`src/rtl/dev_uart_if.sv`:
```
// Crossbar device port for the UART window: single-cycle write strobe plus
// combinational read data.
interface dev_uart_if;
    logic [15:0] dev_addr;
    logic [15:0] dev_wdata;
    logic        dev_wen;
    logic [15:0] dev_rdata;

    modport master (output dev_addr, output dev_wdata, output dev_wen, input dev_rdata);
    modport slave  (input dev_addr, input dev_wdata, input dev_wen, output dev_rdata);
endinterface

```
`src/rtl/dev_uart.sv`:
```
// Memory-mapped 8N1 UART: TX/RX byte FIFOs, sticky error flags and a programmable
// baud divisor behind the crossbar's single-cycle device port.

module dev_uart_fifo #(
    parameter int FIFO_DEPTH = 8
) (
    input  logic       clk,
    input  logic       rst_n,
    input  logic       push,
    input  logic       pop,
    input  logic [7:0] din,
    output logic [7:0] head,
    output logic       empty,
    output logic       full
);
    localparam int          AW       = $clog2(FIFO_DEPTH);
    localparam logic [AW:0] FULL_CNT = (AW+1)'(FIFO_DEPTH);

    logic [7:0]    mem [FIFO_DEPTH];
    logic [AW-1:0] wr_ptr, rd_ptr;
    logic [AW:0]   count;
    logic          do_push, do_pop;

    // Full is judged on the pre-pop count: a push into a full FIFO is dropped
    // even if a pop happens in the same cycle.
    assign empty   = (count == '0);
    assign full    = (count == FULL_CNT);
    assign do_push = push && !full;
    assign do_pop  = pop && !empty;
    assign head    = mem[rd_ptr];

    always_ff @(posedge clk or negedge rst_n) begin
        if (!rst_n) begin
            wr_ptr <= '0;
            rd_ptr <= '0;
            count  <= '0;
        end else begin
            if (do_push) wr_ptr <= wr_ptr + 1'b1;
            if (do_pop)  rd_ptr <= rd_ptr + 1'b1;
            case ({do_push, do_pop})
                2'b10:   count <= count + 1'b1;
                2'b01:   count <= count - 1'b1;
                default: count <= count;
            endcase
        end
    end

    always_ff @(posedge clk) begin
        if (do_push) mem[wr_ptr] <= din;
    end
endmodule

module dev_uart #(
    parameter int          FIFO_DEPTH  = 8,
    parameter logic [15:0] DEFAULT_DIV = 16'd433
) (
    input  logic      clk,
    input  logic      rst_n,
    dev_uart_if.slave bus,
    output logic      txd,
    input  logic      rxd,
    output logic      irq
);
    localparam logic [15:0] ADDR_TXDATA  = 16'h7000;
    localparam logic [15:0] ADDR_RXDATA  = 16'h7001;
    localparam logic [15:0] ADDR_STATUS  = 16'h7002;
    localparam logic [15:0] ADDR_BAUDDIV = 16'h7003;

    typedef enum logic [1:0] {TX_IDLE, TX_START, TX_DATA, TX_STOP} tx_state_t;
    typedef enum logic [2:0] {RX_IDLE, RX_START, RX_DATA, RX_STOP, RX_WAIT} rx_state_t;

    logic        wr_tx, wr_rx, wr_st, wr_bd;
    logic [15:0] div, bit_last, half_last, rdata;
    logic        tx_ovf, rx_ovr, rx_frm, tx_busy;
    logic        tx_pop, tx_empty, tx_full;
    logic [7:0]  tx_head, rx_head;
    logic        rx_push, rx_empty, rx_full, rx_ovr_set, rx_frm_set;

    tx_state_t   tx_state, tx_state_nxt;
    logic [15:0] tx_cnt, tx_cnt_nxt;
    logic [2:0]  tx_bit, tx_bit_nxt;
    logic [7:0]  tx_sh, tx_sh_nxt;
    logic        tx_tick;

    rx_state_t   rx_state, rx_state_nxt;
    logic [15:0] rx_cnt, rx_cnt_nxt;
    logic [2:0]  rx_bit, rx_bit_nxt;
    logic [7:0]  rx_sh, rx_sh_nxt;
    logic        rx_tick;
    logic        rxd_p0, rxd_p1, rxd_p2;

    assign wr_tx = bus.dev_wen && (bus.dev_addr == ADDR_TXDATA);
    assign wr_rx = bus.dev_wen && (bus.dev_addr == ADDR_RXDATA);
    assign wr_st = bus.dev_wen && (bus.dev_addr == ADDR_STATUS);
    assign wr_bd = bus.dev_wen && (bus.dev_addr == ADDR_BAUDDIV);

    // Counters run from P-1 down to 0; P = max(div,3)+1, half point = floor(P/2).
    assign bit_last  = (div < 16'd3) ? 16'd3 : div;
    assign half_last = (bit_last >> 1) - {15'd0, ~bit_last[0]};

    dev_uart_fifo #(.FIFO_DEPTH(FIFO_DEPTH)) u_tx_fifo (
        .clk(clk), .rst_n(rst_n), .push(wr_tx), .pop(tx_pop), .din(bus.dev_wdata[7:0]),
        .head(tx_head), .empty(tx_empty), .full(tx_full)
    );

    dev_uart_fifo #(.FIFO_DEPTH(FIFO_DEPTH)) u_rx_fifo (
        .clk(clk), .rst_n(rst_n), .push(rx_push), .pop(wr_rx), .din(rx_sh),
        .head(rx_head), .empty(rx_empty), .full(rx_full)
    );

    always_ff @(posedge clk or negedge rst_n) begin
        if (!rst_n) begin
            div    <= DEFAULT_DIV;
            tx_ovf <= 1'b0;
            rx_ovr <= 1'b0;
            rx_frm <= 1'b0;
        end else begin
            if (wr_bd) div <= bus.dev_wdata;
            tx_ovf <= (wr_tx && tx_full) || (tx_ovf && !(wr_st && bus.dev_wdata[5]));
            rx_ovr <= rx_ovr_set || (rx_ovr && !(wr_st && bus.dev_wdata[6]));
            rx_frm <= rx_frm_set || (rx_frm && !(wr_st && bus.dev_wdata[7]));
        end
    end

    // ---------------- TX engine ----------------
    assign tx_tick = (tx_cnt == 16'd0);
    assign tx_busy = (tx_state != TX_IDLE);

    always_ff @(posedge clk or negedge rst_n) begin
        if (!rst_n) begin
            tx_state <= TX_IDLE;
            tx_cnt   <= '0;
            tx_bit   <= '0;
        end else begin
            tx_state <= tx_state_nxt;
            tx_cnt   <= tx_cnt_nxt;
            tx_bit   <= tx_bit_nxt;
        end
    end

    always_ff @(posedge clk) tx_sh <= tx_sh_nxt;

    always_comb begin
        tx_state_nxt = tx_state;
        tx_cnt_nxt   = tx_cnt;
        tx_bit_nxt   = tx_bit;
        tx_sh_nxt    = tx_sh;
        tx_pop       = 1'b0;
        if (tx_state != TX_IDLE)
            tx_cnt_nxt = tx_tick ? bit_last : tx_cnt - 16'd1;
        case (tx_state)
            TX_IDLE: if (!tx_empty) begin
                tx_pop       = 1'b1;
                tx_sh_nxt    = tx_head;
                tx_cnt_nxt   = bit_last;
                tx_state_nxt = TX_START;
            end
            TX_START: if (tx_tick) begin
                tx_bit_nxt   = 3'd0;
                tx_state_nxt = TX_DATA;
            end
            TX_DATA: if (tx_tick) begin
                tx_sh_nxt  = {1'b0, tx_sh[7:1]};
                tx_bit_nxt = tx_bit + 3'd1;
                if (tx_bit == 3'd7) tx_state_nxt = TX_STOP;
            end
            TX_STOP: if (tx_tick) begin
                // Chain straight into the next frame when data is waiting.
                if (!tx_empty) begin
                    tx_pop       = 1'b1;
                    tx_sh_nxt    = tx_head;
                    tx_state_nxt = TX_START;
                end else begin
                    tx_state_nxt = TX_IDLE;
                end
            end
            default: tx_state_nxt = TX_IDLE;
        endcase
    end

    assign txd = (tx_state == TX_START) ? 1'b0 :
                 (tx_state == TX_DATA)  ? tx_sh[0] : 1'b1;

    // ---------------- RX synchronizer / engine ----------------
    always_ff @(posedge clk or negedge rst_n) begin
        if (!rst_n) begin
            rxd_p0   <= 1'b1;
            rxd_p1   <= 1'b1;
            rxd_p2   <= 1'b1;
            rx_state <= RX_IDLE;
            rx_cnt   <= '0;
            rx_bit   <= '0;
        end else begin
            rxd_p0   <= rxd;
            rxd_p1   <= rxd_p0;
            rxd_p2   <= rxd_p1;
            rx_state <= rx_state_nxt;
            rx_cnt   <= rx_cnt_nxt;
            rx_bit   <= rx_bit_nxt;
        end
    end

    always_ff @(posedge clk) rx_sh <= rx_sh_nxt;

    assign rx_tick = (rx_cnt == 16'd0);

    always_comb begin
        rx_state_nxt = rx_state;
        rx_cnt_nxt   = rx_cnt;
        rx_bit_nxt   = rx_bit;
        rx_sh_nxt    = rx_sh;
        rx_push      = 1'b0;
        rx_ovr_set   = 1'b0;
        rx_frm_set   = 1'b0;
        if (rx_state == RX_START || rx_state == RX_DATA || rx_state == RX_STOP)
            rx_cnt_nxt = rx_tick ? bit_last : rx_cnt - 16'd1;
        case (rx_state)
            RX_IDLE: if (rxd_p2 && !rxd_p1) begin
                rx_cnt_nxt   = half_last;
                rx_state_nxt = RX_START;
            end
            RX_START: if (rx_tick) begin
                rx_bit_nxt   = 3'd0;
                rx_state_nxt = rxd_p1 ? RX_IDLE : RX_DATA;
            end
            RX_DATA: if (rx_tick) begin
                rx_sh_nxt  = {rxd_p1, rx_sh[7:1]};
                rx_bit_nxt = rx_bit + 3'd1;
                if (rx_bit == 3'd7) rx_state_nxt = RX_STOP;
            end
            RX_STOP: if (rx_tick) begin
                if (!rxd_p1) begin
                    rx_frm_set   = 1'b1;
                    rx_state_nxt = RX_WAIT;
                end else begin
                    rx_ovr_set   = rx_full;
                    rx_push      = !rx_full;
                    rx_state_nxt = RX_IDLE;
                end
            end
            RX_WAIT: if (rxd_p1) rx_state_nxt = RX_IDLE;
            default: rx_state_nxt = RX_IDLE;
        endcase
    end

    // ---------------- Read mux / interrupt ----------------
    always_comb begin
        rdata = 16'h0000;
        case (bus.dev_addr)
            ADDR_RXDATA:  rdata = {7'b0, !rx_empty, rx_empty ? 8'h00 : rx_head};
            ADDR_STATUS:  rdata = {8'h00, rx_frm, rx_ovr, tx_ovf, tx_busy,
                                   rx_full, rx_empty, tx_empty, tx_full};
            ADDR_BAUDDIV: rdata = div;
            default:      rdata = 16'h0000;
        endcase
    end

    assign bus.dev_rdata = rdata;
    assign irq = !rx_empty || tx_ovf || rx_ovr || rx_frm;
endmodule
```
`src/flat_wrapper.sv`:
```
// flat-port wrapper written by rule: the top's interface ports become plain ports
module dev_uart_flat 
#(
    parameter int          FIFO_DEPTH  = 8,
    parameter logic [15:0] DEFAULT_DIV = 16'd433
)
  (clk, rst_n, txd, rxd, irq, bus_dev_addr, bus_dev_wdata, bus_dev_wen, bus_dev_rdata);
  dev_uart_if bus_i ();
  input  logic clk;
  input  logic rst_n;
  output logic txd;
  input  logic rxd;
  output logic irq;
  input wire logic [$bits(bus_i.dev_addr)-1:0] bus_dev_addr;
  input wire logic [$bits(bus_i.dev_wdata)-1:0] bus_dev_wdata;
  input wire logic [$bits(bus_i.dev_wen)-1:0] bus_dev_wen;
  output wire logic [$bits(bus_i.dev_rdata)-1:0] bus_dev_rdata;
  assign bus_i.dev_addr = bus_dev_addr;
  assign bus_i.dev_wdata = bus_dev_wdata;
  assign bus_i.dev_wen = bus_dev_wen;
  assign bus_dev_rdata = bus_i.dev_rdata;
  dev_uart #(.FIFO_DEPTH(FIFO_DEPTH), .DEFAULT_DIV(DEFAULT_DIV)) u_core (.clk(clk), .rst_n(rst_n), .bus(bus_i), .txd(txd), .rxd(rxd), .irq(irq));
endmodule
```
`config.mk`:
```
export PLATFORM = ihp-sg13g2
export DESIGN_NAME = dev_uart_flat
export DESIGN_NICKNAME = d
export VERILOG_FILES = /design/src/rtl/dev_uart_if.sv /design/src/rtl/dev_uart.sv /design/src/flat_wrapper.sv
export SDC_FILE = /design/constraint.sdc
export NUM_CORES = 1
export LEC_CHECK = 0
export BUFFER_PORTS_ARGS = -buffer_cell sg13g2_buf_2
export CAP_MARGIN = 20
export CORE_ASPECT_RATIO = 0.7
export CORE_MARGIN = 30
export CORE_UTILIZATION = 35
export DETAILED_ROUTE_END_ITERATION = 7
export PLACE_DENSITY = 0.6
export SYNTH_ARGS = -nofsm -noshare
export SYNTH_HDL_FRONTEND = slang
export SYNTH_HIERARCHICAL = 1
export SYNTH_SLANG_ARGS = --single-unit
```
`constraint.sdc`:
```
create_clock -name clk -period 1.85 [get_ports clk]
set_input_delay 0.185 -clock clk [delete_from_list [all_inputs] [get_ports clk]]
set_output_delay 0.185 -clock clk [all_outputs]
set_load 0.01 [all_outputs]
```
==> out/metrics.yaml, run 1 <==
run_status: "complete, no violations"
cts_max_path_buffers: 3
global_route_wire_length_before_repair_mm: 64.3
worst_setup_path_start_kind: "flip-flop"
timing.final.crit_share: 0.993
nNetsFinal: 1401
number_of_max_fanout_violations_in_the_final_report: 0
n_antenna_cell: 0
total_number_of_vias: 8484
holdCritPathClass: "in -> reg"
grt_usage: 0.0566
grt_setup_unrepaired: "true"
tap_cell_count: 0
count_of_tritonroute_iterations_in_the_first_routing_pass: 4
synth.lib_cells_used.distinct: 43
place.port_buffers: 53
syn-cell-area_mm2: 0.0216
area_growth_syn_to_layout_pct: 18.1
setup-violations-final: 0
first_global_vias: 9300
route.detailed.wl_per_inst_um: 30.4
timing_worst_slew_pin_value_ns: 0.335
vdd_ir_drop_max_v: 0.00689
postSynthCellCount: 1051
crit_chain: "or4_1, or2_1, nor4_2, nand3_1, buf_4, nor3_2, nor2b_2, and4_2, mux2_1"
finalWirelength_mm: 41.6
worst_ep_required_time_ns: 1.99
ys.flop_type: "sg13g2_dfrbpq_1"
endpoint_kind: "flip-flop"
cts-buffers-inserted: 38
pins_over_their_slew_limit: 0
clk_pin_slew_worst_paths_ns: 0.03
die_span_in_x_um: 357
synth_warnings: 6
die_h_um: 268
fin_worst_skew_ns: 0.00835
seq_area_frac_synth: 0.519
avgSynthCellArea_um2: 20.6
fin_cells: 1367
insertion_delay_ns: 0.26
finalWeightedCongestion: 0.492
start_util: 0.357
cellPowerDensity_mw_per_mm2: 481
finalPower_mw: 12.3
design.die.area_mm2: 0.0956
detailed_place_hpwl_mm: 31.6
grt_remaining_overflow: 0
viasPerCell: 6.21
power.static_leakage_nw: 2340
layout_min_cycle_time_ns: 1.84
max-cap-violations: 0
grt_start_max_net_pins: 9
slowest_stage: "sg13g2_and4_2"
layout.core_utilization: 0.421
initial_antenna_violation_count: 0
tritoncts: "built"
report.final.hold_viol_count: 0
slowest_delay_ns: 0.30
ys_ff_latch: 229
timing.setup.critical_path_class: "reg -> reg"
cts_root_buffer: "sg13g2_buf_16"
final_layout_size_suffix_gt1_frac: 0.119
core_area_mm2: 0.0606
post-place-cells: 1310
crit_fanout: 8
drt_iter0_drc: 380
floorplan.io_pins: 54
placementRows: 54
h_tree_depth_reported_by_cts: 3
detail_route.drc_violations: 0
max-slew-margin-rel: 0.866
max_clock_freq_ghz: 0.544
drt.antenna.violating_nets: 0
clock_sinks: 229
worst-endpoint-arrival_ns: 1.98
registers in the layout, indices dropped and copies added, names as in the netlist, 3 cells and up:
signal,count
u_core/div,16
u_core/rx_bit,3
u_core/rx_cnt,16
u_core/rx_sh,8
u_core/rx_state,3
u_core/tx_bit,3
u_core/tx_cnt,16
u_core/tx_sh,8
u_core/u_rx_fifo/count,4
u_core/u_rx_fifo/mem,64
u_core/u_rx_fifo/rd_ptr,3
u_core/u_rx_fifo/wr_ptr,3
u_core/u_tx_fifo/count,4
u_core/u_tx_fifo/mem,64
u_core/u_tx_fifo/rd_ptr,3
u_core/u_tx_fifo/wr_ptr,3
kinds of logic (layout without fill, tap and decap cells):
group | Yosys count | in the layout | share of synthesized area
flip-flops | 229 | 229 | 0.519
XOR/XNOR | 24 | 24 | 0.0161
buffers and inverters | 119 | 294 | 0.0492
AO/OA/AOI/OAI | 186 | 186 | 0.0886
AND/OR/NAND/NOR | 294 | 294 | 0.132
other | 3 | 144 | 0.00101
multiplexers | 196 | 196 | 0.194
cell usage in the layout (no fill, tap or decap), types with 4 or more instances in the layout:
master and count:
sg13g2_buf_16 41, sg13g2_nor2b_1 13, sg13g2_o21ai_1 71, sg13g2_or4_1 6, sg13g2_a221oi_1 25, sg13g2_a22oi_1 15, sg13g2_nand2_1 52, sg13g2_or2_1 14
sg13g2_nand3b_1 5, sg13g2_buf_8 7, sg13g2_mux2_1 164, sg13g2_nor4_1 11, sg13g2_and3_1 4, sg13g2_nand2b_1 25, sg13g2_nor3_2 5, sg13g2_a21o_1 16
sg13g2_and2_1 22, sg13g2_a21oi_1 57, sg13g2_buf_1 121, sg13g2_nor3_1 28, sg13g2_buf_2 66, sg13g2_mux4_1 32, sg13g2_dfrbpq_1 226, sg13g2_nand3_1 25
sg13g2_tiehi 144, sg13g2_nand4_1 14, sg13g2_nor4_2 11, sg13g2_buf_4 10, sg13g2_inv_1 49, sg13g2_xnor2_1 21, sg13g2_nor2_1 38, sg13g2_nand2_2 4
worst paths after layout:
| check | slack (ns) | cells after the start | start | end |
|---|---|---|---|---|
| min | 0.07 | 2 | rxd | u_core/rxd_p0$_DFF_PN1_ |
| min in group asynchronous | 0.20 | 1 | rst_n | u_core/tx_cnt[1]$_DFF_PN0_ |
| max in group asynchronous | 1.14 | 3 | rst_n | u_core/rx_bit[0]$_DFFE_PN0P_ |
| min reg2reg | 0.22 | 0 | u_core/rxd_p0$_DFF_PN1_ | u_core/rxd_p1$_DFF_PN1_ |
| max reg2reg | 0.01 | 9 | u_core/rx_cnt[11]$_DFF_PN0_ | u_core/u_rx_fifo/mem[3][0]$_DFFE_PP_ |
| max | 0.01 | 9 | u_core/rx_cnt[11]$_DFF_PN0_ | u_core/u_rx_fifo/mem[3][0]$_DFFE_PP_ |
metal layers:
layer	GRT usage	wire, um	vias to the layer above
Metal1	-	-	4486
Metal2	0.116	19200	3896
Metal3	0.110	22000	102
Metal4	0	399	0
Metal5	0	0	-
power by group:
| group | switching, mW | internal, mW |
|---|---|---|
| Clock | 1.56 | 3.26 |
| Sequential | 0.0714 | 6.88 |
| Combinational | 0.297 | 0.198 |
synthesized netlist by cell type (4+ instances only):
| cell | instances | area share |
|---|---|---|
| sg13g2_dfrbpq_1 | 229 | 0.52 |
| sg13g2_mux2_1 | 164 | 0.14 |
| sg13g2_o21ai_1 | 71 | 0.030 |
| sg13g2_a21oi_1 | 58 | 0.024 |
| sg13g2_nand2_1 | 53 | 0.018 |
| sg13g2_inv_1 | 49 | 0.012 |
| sg13g2_nor2_1 | 38 | 0.013 |
| sg13g2_buf_1 | 34 | 0.011 |
| sg13g2_mux4_1 | 32 | 0.056 |
| sg13g2_nor3_1 | 29 | 0.012 |
| sg13g2_nand2b_1 | 26 | 0.011 |
| sg13g2_a221oi_1 | 25 | 0.017 |
| sg13g2_nand3_1 | 25 | 0.010 |
| sg13g2_and2_1 | 23 | 0.0097 |
| sg13g2_xnor2_1 | 21 | 0.014 |
| sg13g2_a21o_1 | 16 | 0.0094 |
| sg13g2_a22oi_1 | 15 | 0.0075 |
| sg13g2_nor2b_1 | 15 | 0.0063 |
| sg13g2_buf_2 | 14 | 0.0059 |
| sg13g2_nand4_1 | 14 | 0.0071 |
| sg13g2_or2_1 | 14 | 0.0059 |
| sg13g2_buf_4 | 13 | 0.0087 |
| sg13g2_nor4_1 | 11 | 0.0055 |
| sg13g2_nor4_2 | 11 | 0.011 |
| sg13g2_buf_8 | 8 | 0.0087 |
| sg13g2_or4_1 | 6 | 0.0040 |
| sg13g2_nand3b_1 | 5 | 0.0029 |
| sg13g2_and3_1 | 4 | 0.0024 |
| sg13g2_nor3_2 | 4 | 0.0030 |
repair_timing:
action | CTS | global route
hold buffers | 0 | 0
pin swaps | 2 | 9
setup endpoints to repair | 18 | 76
gates resized for setup | 0 | 22
setup buffers | 11 | 6
critical path: cells and delay by family, from the launching register on:
| kind | cells | cell delay [ns] |
|---|---|---|
| flops | 1 | 0.18 |
| buf+inv | 1 | 0.10 |
| mux | 1 | 0.19 |
| simple gates | 7 | 1.25 |
through the flow:
step / setup slack (ns) / setup TNS, ns / cell area (um2) / hold slack [ns]
floorplan: -0.118 / -1.69 / 22700 / 0.184
global placement: -0.0202 / -0.129 / 23400 / 0.211
detailed placement: -0.0583 / -0.404 / 23400 / 0.216
CTS: 0.00909 / 0 / 25400 / 0.0317
global route: -0.109 / -3.49 / 25500 / 0.0243
finish: 0.0131 / 0 / 25500 / 0.0680
area by class of cell:
cell class,instances,area [um2]
repair buffers,203,1760
tie cells,144,1050
fillers,3584,35000
inverters,49,267
flip-flops and latches,229,11200
multi-input cells,700,9340
clock buffers,42,1880
Note: power is estimated with default switching activity, not from simulation.
==> run 2, diff against run 1 <==
==> constraint.sdc (replaced) <==
create_clock -name clk -period 1.85 [get_ports clk]
set_input_delay 0.185 -clock clk [delete_from_list [all_inputs] [get_ports clk]]
set_output_delay 0.185 -clock clk [all_outputs]
set_load 0.02 [all_outputs]
==> out/metrics.yaml, run 2 (synthesis results as in run 1) <==
run_status: "complete, no violations"
final_cell_mix: "228 x sg13g2_dfrbpq_1, 164 x sg13g2_mux2_1, 144 x sg13g2_tiehi, 96 x sg13g2_buf_1, 74 x sg13g2_buf_2"
number_of_max_fanout_violations_in_the_final_report: 0  # unchanged
max_clock_freq_ghz: 0.567  # +4.2%
grt_start_max_net_pins: 9  # unchanged
worst_slack_ns: 0.0867  # +0.0735 ns
finalWeightedCongestion: 0.490  # -0.41%
holdWs_ns: 0.0661  # -0.00188 ns
finalWirelength_mm: 40.8  # -1.8%
design.die.area_mm2: 0.0956  # unchanged
crit_fanout: 8  # unchanged
cts-buffers-inserted: 38  # unchanged
timing_worst_slew_pin_value_ns: 0.351  # +0.0159 ns
largestRegisters: "u_core/u_rx_fifo/mem x64, u_core/u_tx_fifo/mem x64"
vdd_ir_drop_max_v: 0.00646  # -6.1%
grt_usage: 0.0558  # -0.000821
die_h_um: 268  # unchanged
first_global_vias: 9225  # -0.81%
total_number_of_vias: 8339  # -1.7%
worst_setup_path_start_kind: "flip-flop"
detail_route.drc_violations: 0  # unchanged
insertion_delay_ns: 0.26  # about the same
initial_antenna_violation_count: 0  # unchanged
grt_busiest_layer: "Metal2"
crit_chain: "or4_1, nand2b_2, nor4_2, nand3_1, buf_4, nor3_2, nor2b_2, buf_2, and3_1, buf_8, mux2_1"
hold_start: "rxd"
placementRows: 54  # unchanged
r2r_start: "u_core/rx_cnt[0]$_DFF_PN0_"
max-slew-margin-rel: 0.860  # -0.00634
power.static_leakage_nw: 2350  # +0.52%
finalSetupTns_ns: 0  # unchanged
core_area_mm2: 0.0606  # unchanged
critical_path.startpoint: "u_core/rx_cnt[0]$_DFF_PN0_"
tap_cell_count: 0  # unchanged
detailed_place_hpwl_mm: 31.2  # -1.2%
fillCellCount: 3591  # +0.20%
post_cts_hold_buffer_count: 0  # unchanged
report.final.hold_viol_count: 0  # unchanged
slowest_stage: "sg13g2_or4_1"
viasPerCell: 6.19  # -0.25%
layout.core_utilization: 0.418  # -0.00312
post-route-cell-area_mm2: 0.0253  # -0.74%
grt_remaining_overflow: 0  # unchanged
most_common_cell_after_layout_fill_and_taps_aside: "sg13g2_dfrbpq_1"
n_antenna_cell: 0  # unchanged
clock_sinks: 229  # unchanged
h_tree_depth_reported_by_cts: 3  # unchanged
count_of_tritonroute_iterations_in_the_first_routing_pass: 4  # unchanged
metal4_usage: 0  # unchanged
drt.antenna.violating_nets: 0  # unchanged
start_util: 0.357  # unchanged
floorplan.io_pins: 54  # unchanged
fin_worst_skew_ns: 0.00695  # -0.00140 ns
drt_iter0_drc: 351  # -7.6%
setup-violations-final: 0  # unchanged
detailed_place.area_mm2: 0.0234  # -0.17%
clk_pin_slew_worst_paths_ns: 0.02  # about the same
route.detailed.wl_per_inst_um: 30.3  # -0.34%
worst_ep_required_time_ns: 1.99  # about the same
endpoint_kind: "flip-flop"
tritoncts: "built"
grt_util_metal3: 0.110  # +0.000176
die_span_in_x_um: 357  # unchanged
max-cap-violations: 0  # unchanged
slowest_delay_ns: 0.24  # -0.06 ns
pins_over_their_slew_limit: 0  # unchanged
timing.final.crit_share: 0.953  # -0.0398
layout_min_cycle_time_ns: 1.76  # -0.0735 ns
cts_root_buffer: "sg13g2_buf_16"
global_route_wire_length_before_repair_mm: 63.3  # -1.6%
cts_max_path_buffers: 3  # unchanged
holdCritPathClass: "in -> reg"
cellPowerDensity_mw_per_mm2: 483  # +0.53%
groute.layer.metal2.usage: 0.112  # -0.00389
final_layout_size_suffix_gt1_frac: 0.121  # +0.00177
grt_setup_unrepaired: "true"
place.port_buffers: 53  # unchanged
area_growth_syn_to_layout_pct: 17.2
dp_worst_setup_slack_ns: -0.00663  # +0.0517 ns
nNetsFinal: 1381  # -1.4%
worst-endpoint-arrival_ns: 1.90  # -0.08 ns
timing.setup.critical_path_class: "reg -> reg"
==> run 2: cell types whose count changed in the layout (fill, tap and decap cells not counted), sizes merged <==
cell  previous run  this run
buf            245       225
==> run 2: final timing paths <==
| check | endpoint | slack [ns] | cells past startpoint |
|---|---|---|---|
| worst max-delay path | u_core/u_rx_fifo/mem[0][0]$_DFFE_PP_ | 0.09 | 11 |
| worst min-delay path | u_core/rxd_p0$_DFF_PN1_ | 0.07 | 2 |
| worst max register to register | u_core/u_rx_fifo/mem[0][0]$_DFFE_PP_ | 0.09 | 11 |
| worst min register to register | u_core/rxd_p1$_DFF_PN1_ | 0.20 | 0 |
| max in group asynchronous | u_core/tx_cnt[14]$_DFF_PN0_ | 1.15 | 3 |
| min in group asynchronous | u_core/tx_ovf$_DFF_PN0_ | 0.22 | 1 |
==> run 2: worst max-delay path: cells and delay by family, from the launching register on <==
family | cells | cell delay [ns]
multiplexers | 1 | 0.16
AND/OR/NAND/NOR | 7 | 1.01
flip-flops | 1 | 0.17
buffers and inverters | 3 | 0.29
==> run 2: stage by stage <==
stage	cells	power [mW]
after floorplan	1192	7.33
after global placement	1302	7.45
after global routing	1347	12.6
after detailed placement	1302	7.46
final	1347	12.2
after CTS	1345	12.3
==> run 2: metal layers <==
layer | vias to the layer above | routed length, um
Metal3 | 79 | 22000
Metal1 | 4448 | -
Metal4 | 0 | 257
Metal2 | 3812 | 18600
Metal5 | - | 0
==> run 2: cell type report <==
type / instances / area [um2] / area share
Clock buffer: 42 / 1880 / 0.0744
Inverter: 49 / 267 / 0.0105
Multi-Input combinational cell: 700 / 9320 / 0.368
Sequential cell: 229 / 11200 / 0.443
Tie cell: 144 / 1050 / 0.0413
Timing Repair Buffer: 183 / 1590 / 0.0629
==> run 2: report_power, final <==
part	switching (mW)	total, mW	internal [mW]
clock network	1.56	4.83	3.26
logic	0.281	0.465	0.184
registers	0.0774	6.96	6.88
total	1.92	12.2	10.3
==> run 2: timing repair <==
item	in CTS	in global routing
gates resized for setup	0	9
setup buffers	1	2
pin swaps	1	4
endpoints found under the setup margin	6	70
endpoints found under the hold margin	0	0
==> run 3, diff against run 2 <==
ABC_AREA = 1   (was not set)
CORE_UTILIZATION = 55   (was 35)
PLACE_DENSITY = 0.85   (was 0.6)
==> out/metrics.yaml, run 3 <==
run_status: "finished with violations"
violations_in_the_final_reports: "setup timing"
metal4_usage: 0.000319  # +0.000319
cts_max_path_buffers: 3  # unchanged
n_antenna_cell: 0  # unchanged
insertion_delay_ns: 0.29  # +0.03 ns
max-slew-margin-rel: 0.875  # +0.0153
whs_path_depth: 2  # unchanged
final_cell_mix: "256 x sg13g2_nand2_1, 225 x sg13g2_o21ai_1, 222 x sg13g2_dfrbpq_1, 151 x sg13g2_inv_1, 144 x sg13g2_tiehi"
drt_iter0_drc: 710  # +100%
crit_fanout: 8  # unchanged
h_tree_depth_reported_by_cts: 3  # unchanged
synth.lib_cells_used.distinct: 33  # -23%
dp_worst_setup_slack_ns: -0.153  # -0.147 ns
finalWeightedCongestion: 0.497  # +1.4%
start_util: 0.558  # +0.201
reg2regPathDepth: 16  # +5
number_of_max_fanout_violations_in_the_final_report: 0  # unchanged
metal3_wire_length_mm: 21.0  # -4.8%
count_of_tritonroute_iterations_in_the_first_routing_pass: 5  # +1
first_global_vias: 10500  # +13%
grt_util_metal3: 0.149  # +0.0380
slowest_delay_ns: 0.18  # -0.06 ns
cellPowerDensity_mw_per_mm2: 520  # +7.5%
pins_over_their_slew_limit: 0  # unchanged
endpoint_kind: "flip-flop"
detailed_place.area_mm2: 0.0235  # +0.39%
slowest_stage: "sg13g2_dfrbpq_1"
detail_route.drc_violations: 0  # unchanged
cts-buffers-inserted: 38  # unchanged
critical_path.top_delay_family: "simple AND/OR/NAND/NOR gates"
yosys.cell_count.top_type: "sg13g2_nand2_1"
die_h_um: 225  # -16%
setup-violations-final: 76  # +76
avgSynthCellArea_um2: 15.2  # -26%
syn-cell-area_mm2: 0.0213  # -1.5%
grt_start_max_net_pins: 9  # unchanged
max-cap-violations: 0  # unchanged
clock_sinks: 229  # unchanged
largest_cells_by_area_after_synthesis: "sg13g2_dfrbpq_1 53%, sg13g2_nand2_1 9.9%, sg13g2_o21ai_1 9.6%, sg13g2_a21oi_1 4.5%, sg13g2_inv_1 4.0%"
ys.flop_type: "sg13g2_dfrbpq_1"
grt_setup_unrepaired: "true"
groute.layer.metal2.usage: 0.194  # +0.0820
largestRegisters: "u_core/u_rx_fifo/mem x64, u_core/u_tx_fifo/mem x64"
seq_area_frac_synth: 0.527  # +0.00803
total_number_of_vias: 10700  # +28%
timing.final.crit_share: 1.15  # +0.194
initial_antenna_violation_count: 0  # unchanged
final_layout_size_suffix_gt1_frac: 0.146  # +0.0253
grt_remaining_overflow: 0  # unchanged
finalWirelength_mm: 45.3  # +11%
yosys-top-cells-count: "289 x sg13g2_nand2_1, 229 x sg13g2_dfrbpq_1, 225 x sg13g2_o21ai_1"
synth_warnings: 6  # unchanged
post-route-cell-area_mm2: 0.0259  # +2.3%
design.die.area_mm2: 0.0663  # -31%
viasPerCell: 6.08  # -1.7%
tritoncts: "built"
hold_start: "bus_dev_wdata[8]"
nNetsFinal: 1791  # +30%
holdCritPathClass: "in -> reg"
die_span_in_x_um: 295  # -17%
placementRows: 43  # -20%
crit_chain: "inv_1, nand4_1, buf_2, nor3_2, nand3_1, nor3_2, nand3_1, nor2_2, nand2_2, nor3_2, nor2b_2, nand2_2, nor3_2, buf_4, nand2_1, o21ai_1"
holdWs_ns: 0.0437  # -0.0225 ns
area_growth_syn_to_layout_pct: 21.7
detailed_place_hpwl_mm: 33.5  # +7.3%
worst_slack_ns: -0.273  # -0.360 ns
most_common_cell_after_layout_fill_and_taps_aside: "sg13g2_nand2_1"
hold_path_end: "u_core/div[8]$_DFFE_PN1P_"
global_route_wire_length_before_repair_mm: 68.1  # +7.6%
drt.antenna.violating_nets: 0  # unchanged
cts_root_buffer: "sg13g2_buf_8"
postSynthCellCount: 1396  # +33%
finalSetupTns_ns: -13.98  # -13.98 ns
rrSetupSlack_ns: -0.27  # -0.36 ns
layout.core_utilization: 0.679  # +0.261
vdd_ir_drop_max_v: 0.0397  # +510%
worst-endpoint-arrival_ns: 2.27  # +0.37 ns
worstReg2RegEnd: "u_core/u_rx_fifo/mem[4][1]$_DFFE_PP_"
place.port_buffers: 53  # unchanged
grt_busiest_layer: "Metal2"
r2r_start: "u_core/rx_cnt[4]$_DFF_PN0_"
timing.setup.critical_path_class: "reg -> reg"
cp.buffers_inverters: 3  # unchanged
layout_min_cycle_time_ns: 2.12  # +0.360 ns
worst_ep_required_time_ns: 2.00  # about the same
yosysTopAreaCell: "sg13g2_dfrbpq_1"
ys_ff_latch: 229  # unchanged
floorplan.io_pins: 54  # unchanged
metal4_length_mm: 1.66  # +550%
synth_top_cell_area_share: 0.527  # +0.00803
timing_worst_slew_pin_value_ns: 0.313  # -0.0383 ns
route.detailed.wl_per_inst_um: 25.8  # -15%
core_area_mm2: 0.0382  # -37%
max_clock_freq_ghz: 0.471  # -17%
fin_worst_skew_ns: 0.00849  # +0.00155 ns
worst_setup_path_start_kind: "flip-flop"
grt_usage: 0.0848  # +0.0290
power.static_leakage_nw: 932  # -60%
report.final.hold_viol_count: 0  # unchanged
clk_pin_slew_worst_paths_ns: 0.03  # about the same
metal2Wirelength_mm: 22.6  # +22%
cpMostUsedCell: "sg13g2_nor3_2"
tap_cell_count: 0  # unchanged
-- run 3: cell types whose count changed after synthesis, moves of 9 or more --
cell	before	now
sg13g2_nand2_1	53	289
sg13g2_o21ai_1	71	225
sg13g2_mux2_1	164	11
sg13g2_inv_1	49	156
sg13g2_nor2_1	38	99
sg13g2_a21oi_1	58	105
sg13g2_mux4_1	32	0
sg13g2_and2_1	23	4
sg13g2_nor3_1	29	12
sg13g2_nand2b_1	26	10
sg13g2_nand2_2	3	18
sg13g2_a22oi_1	15	28
sg13g2_or2_1	14	2
sg13g2_nor4_2	11	2
-- run 3: repair_timing --
action / CTS / global route
setup endpoints to repair: 98 / 124
cloned: 0 / 0
endpoints found under the hold margin: 1 / 0
resized for setup: 21 / 72
hold buffers: 1 / 0
setup buffers: 23 / 16
pin swaps: 10 / 16
-- run 3: worst max path at each step --
| stage | slack [ns] | depth (start not counted) | from | end |
|---|---|---|---|---|
| 2_1_floorplan | -0.38 | 16 | u_core/rx_cnt[0]$_DFF_PN0_ | u_core/u_rx_fifo/mem[4][1]$_DFFE_PP_ |
| 3_3_place_gp | -0.02 | 15 | u_core/rx_cnt[0]$_DFF_PN0_ | u_core/u_rx_fifo/mem[4][3]$_DFFE_PP_ |
| 3_5_place_dp | -0.15 | 16 | u_core/tx_cnt[1]$_DFF_PN0_ | u_core/u_tx_fifo/count[3]$_DFFE_PN0P_ |
| 4_1_cts | -0.09 | 16 | u_core/rx_cnt[0]$_DFF_PN0_ | u_core/u_rx_fifo/mem[4][1]$_DFFE_PP_ |
| 5_1_grt | -0.40 | 16 | u_core/rx_cnt[4]$_DFF_PN0_ | u_core/u_rx_fifo/mem[4][1]$_DFFE_PP_ |
| 6_report | -0.27 | 16 | u_core/rx_cnt[4]$_DFF_PN0_ | u_core/u_rx_fifo/mem[4][1]$_DFFE_PP_ |
-- run 3: worst reg2reg max path, delay by kind of cell (launching register included) --
| family | cells | stage delay (ns) |
|---|---|---|
| AND/OR/NAND/NOR | 12 | 1.40 |
| buffers and inverters | 3 | 0.33 |
| flip-flops | 1 | 0.18 |
| AO/OA/AOI/OAI | 1 | 0.07 |
-- run 3: kinds of logic (layout without fill, tap and decap cells) --
kind of cell,Yosys count,after routing,synth area share
DFF,229,229,0.527
AOI/OAI and AO/OA,396,396,0.180
other,3,144,0.00102
muxes,11,11,0.00938
and+or+nand+nor,523,523,0.200
xor gates and xnor gates,17,17,0.0116
buffers and inverters,217,437,0.0710
-- run 3: cell type report --
type                            count  area, um2
Clock buffer                       42       1690
Fill cell                        1787      12200
Inverter                          159        887
Multi-Input combinational cell    947       8740
Sequential cell                   229      11200
Tie cell                          144       1050
Timing Repair Buffer              236       2320
-- run 3: routing by layer --
layer / up-vias / share of wire
Metal1: 5413 / -
Metal2: 4928 / 0.50
Metal3: 344 / 0.46
Metal4: 4 / 0.037
Metal5: - / 0.0011
-- run 3: power by group --
group	switching, mW	total [mW]	internal (mW)
registers	0.203	7.37	7.17
clock network	1.49	4.40	2.90
logic	1.07	1.70	0.623
-- run 3: per-stage QoR --
step           power, mW  cells
6_report            13.5   1757
5_1_grt             13.9   1757
4_1_cts             13.3   1748
3_5_place_dp        8.95   1682
3_3_place_gp        8.85   1682
2_1_floorplan       8.41   1537
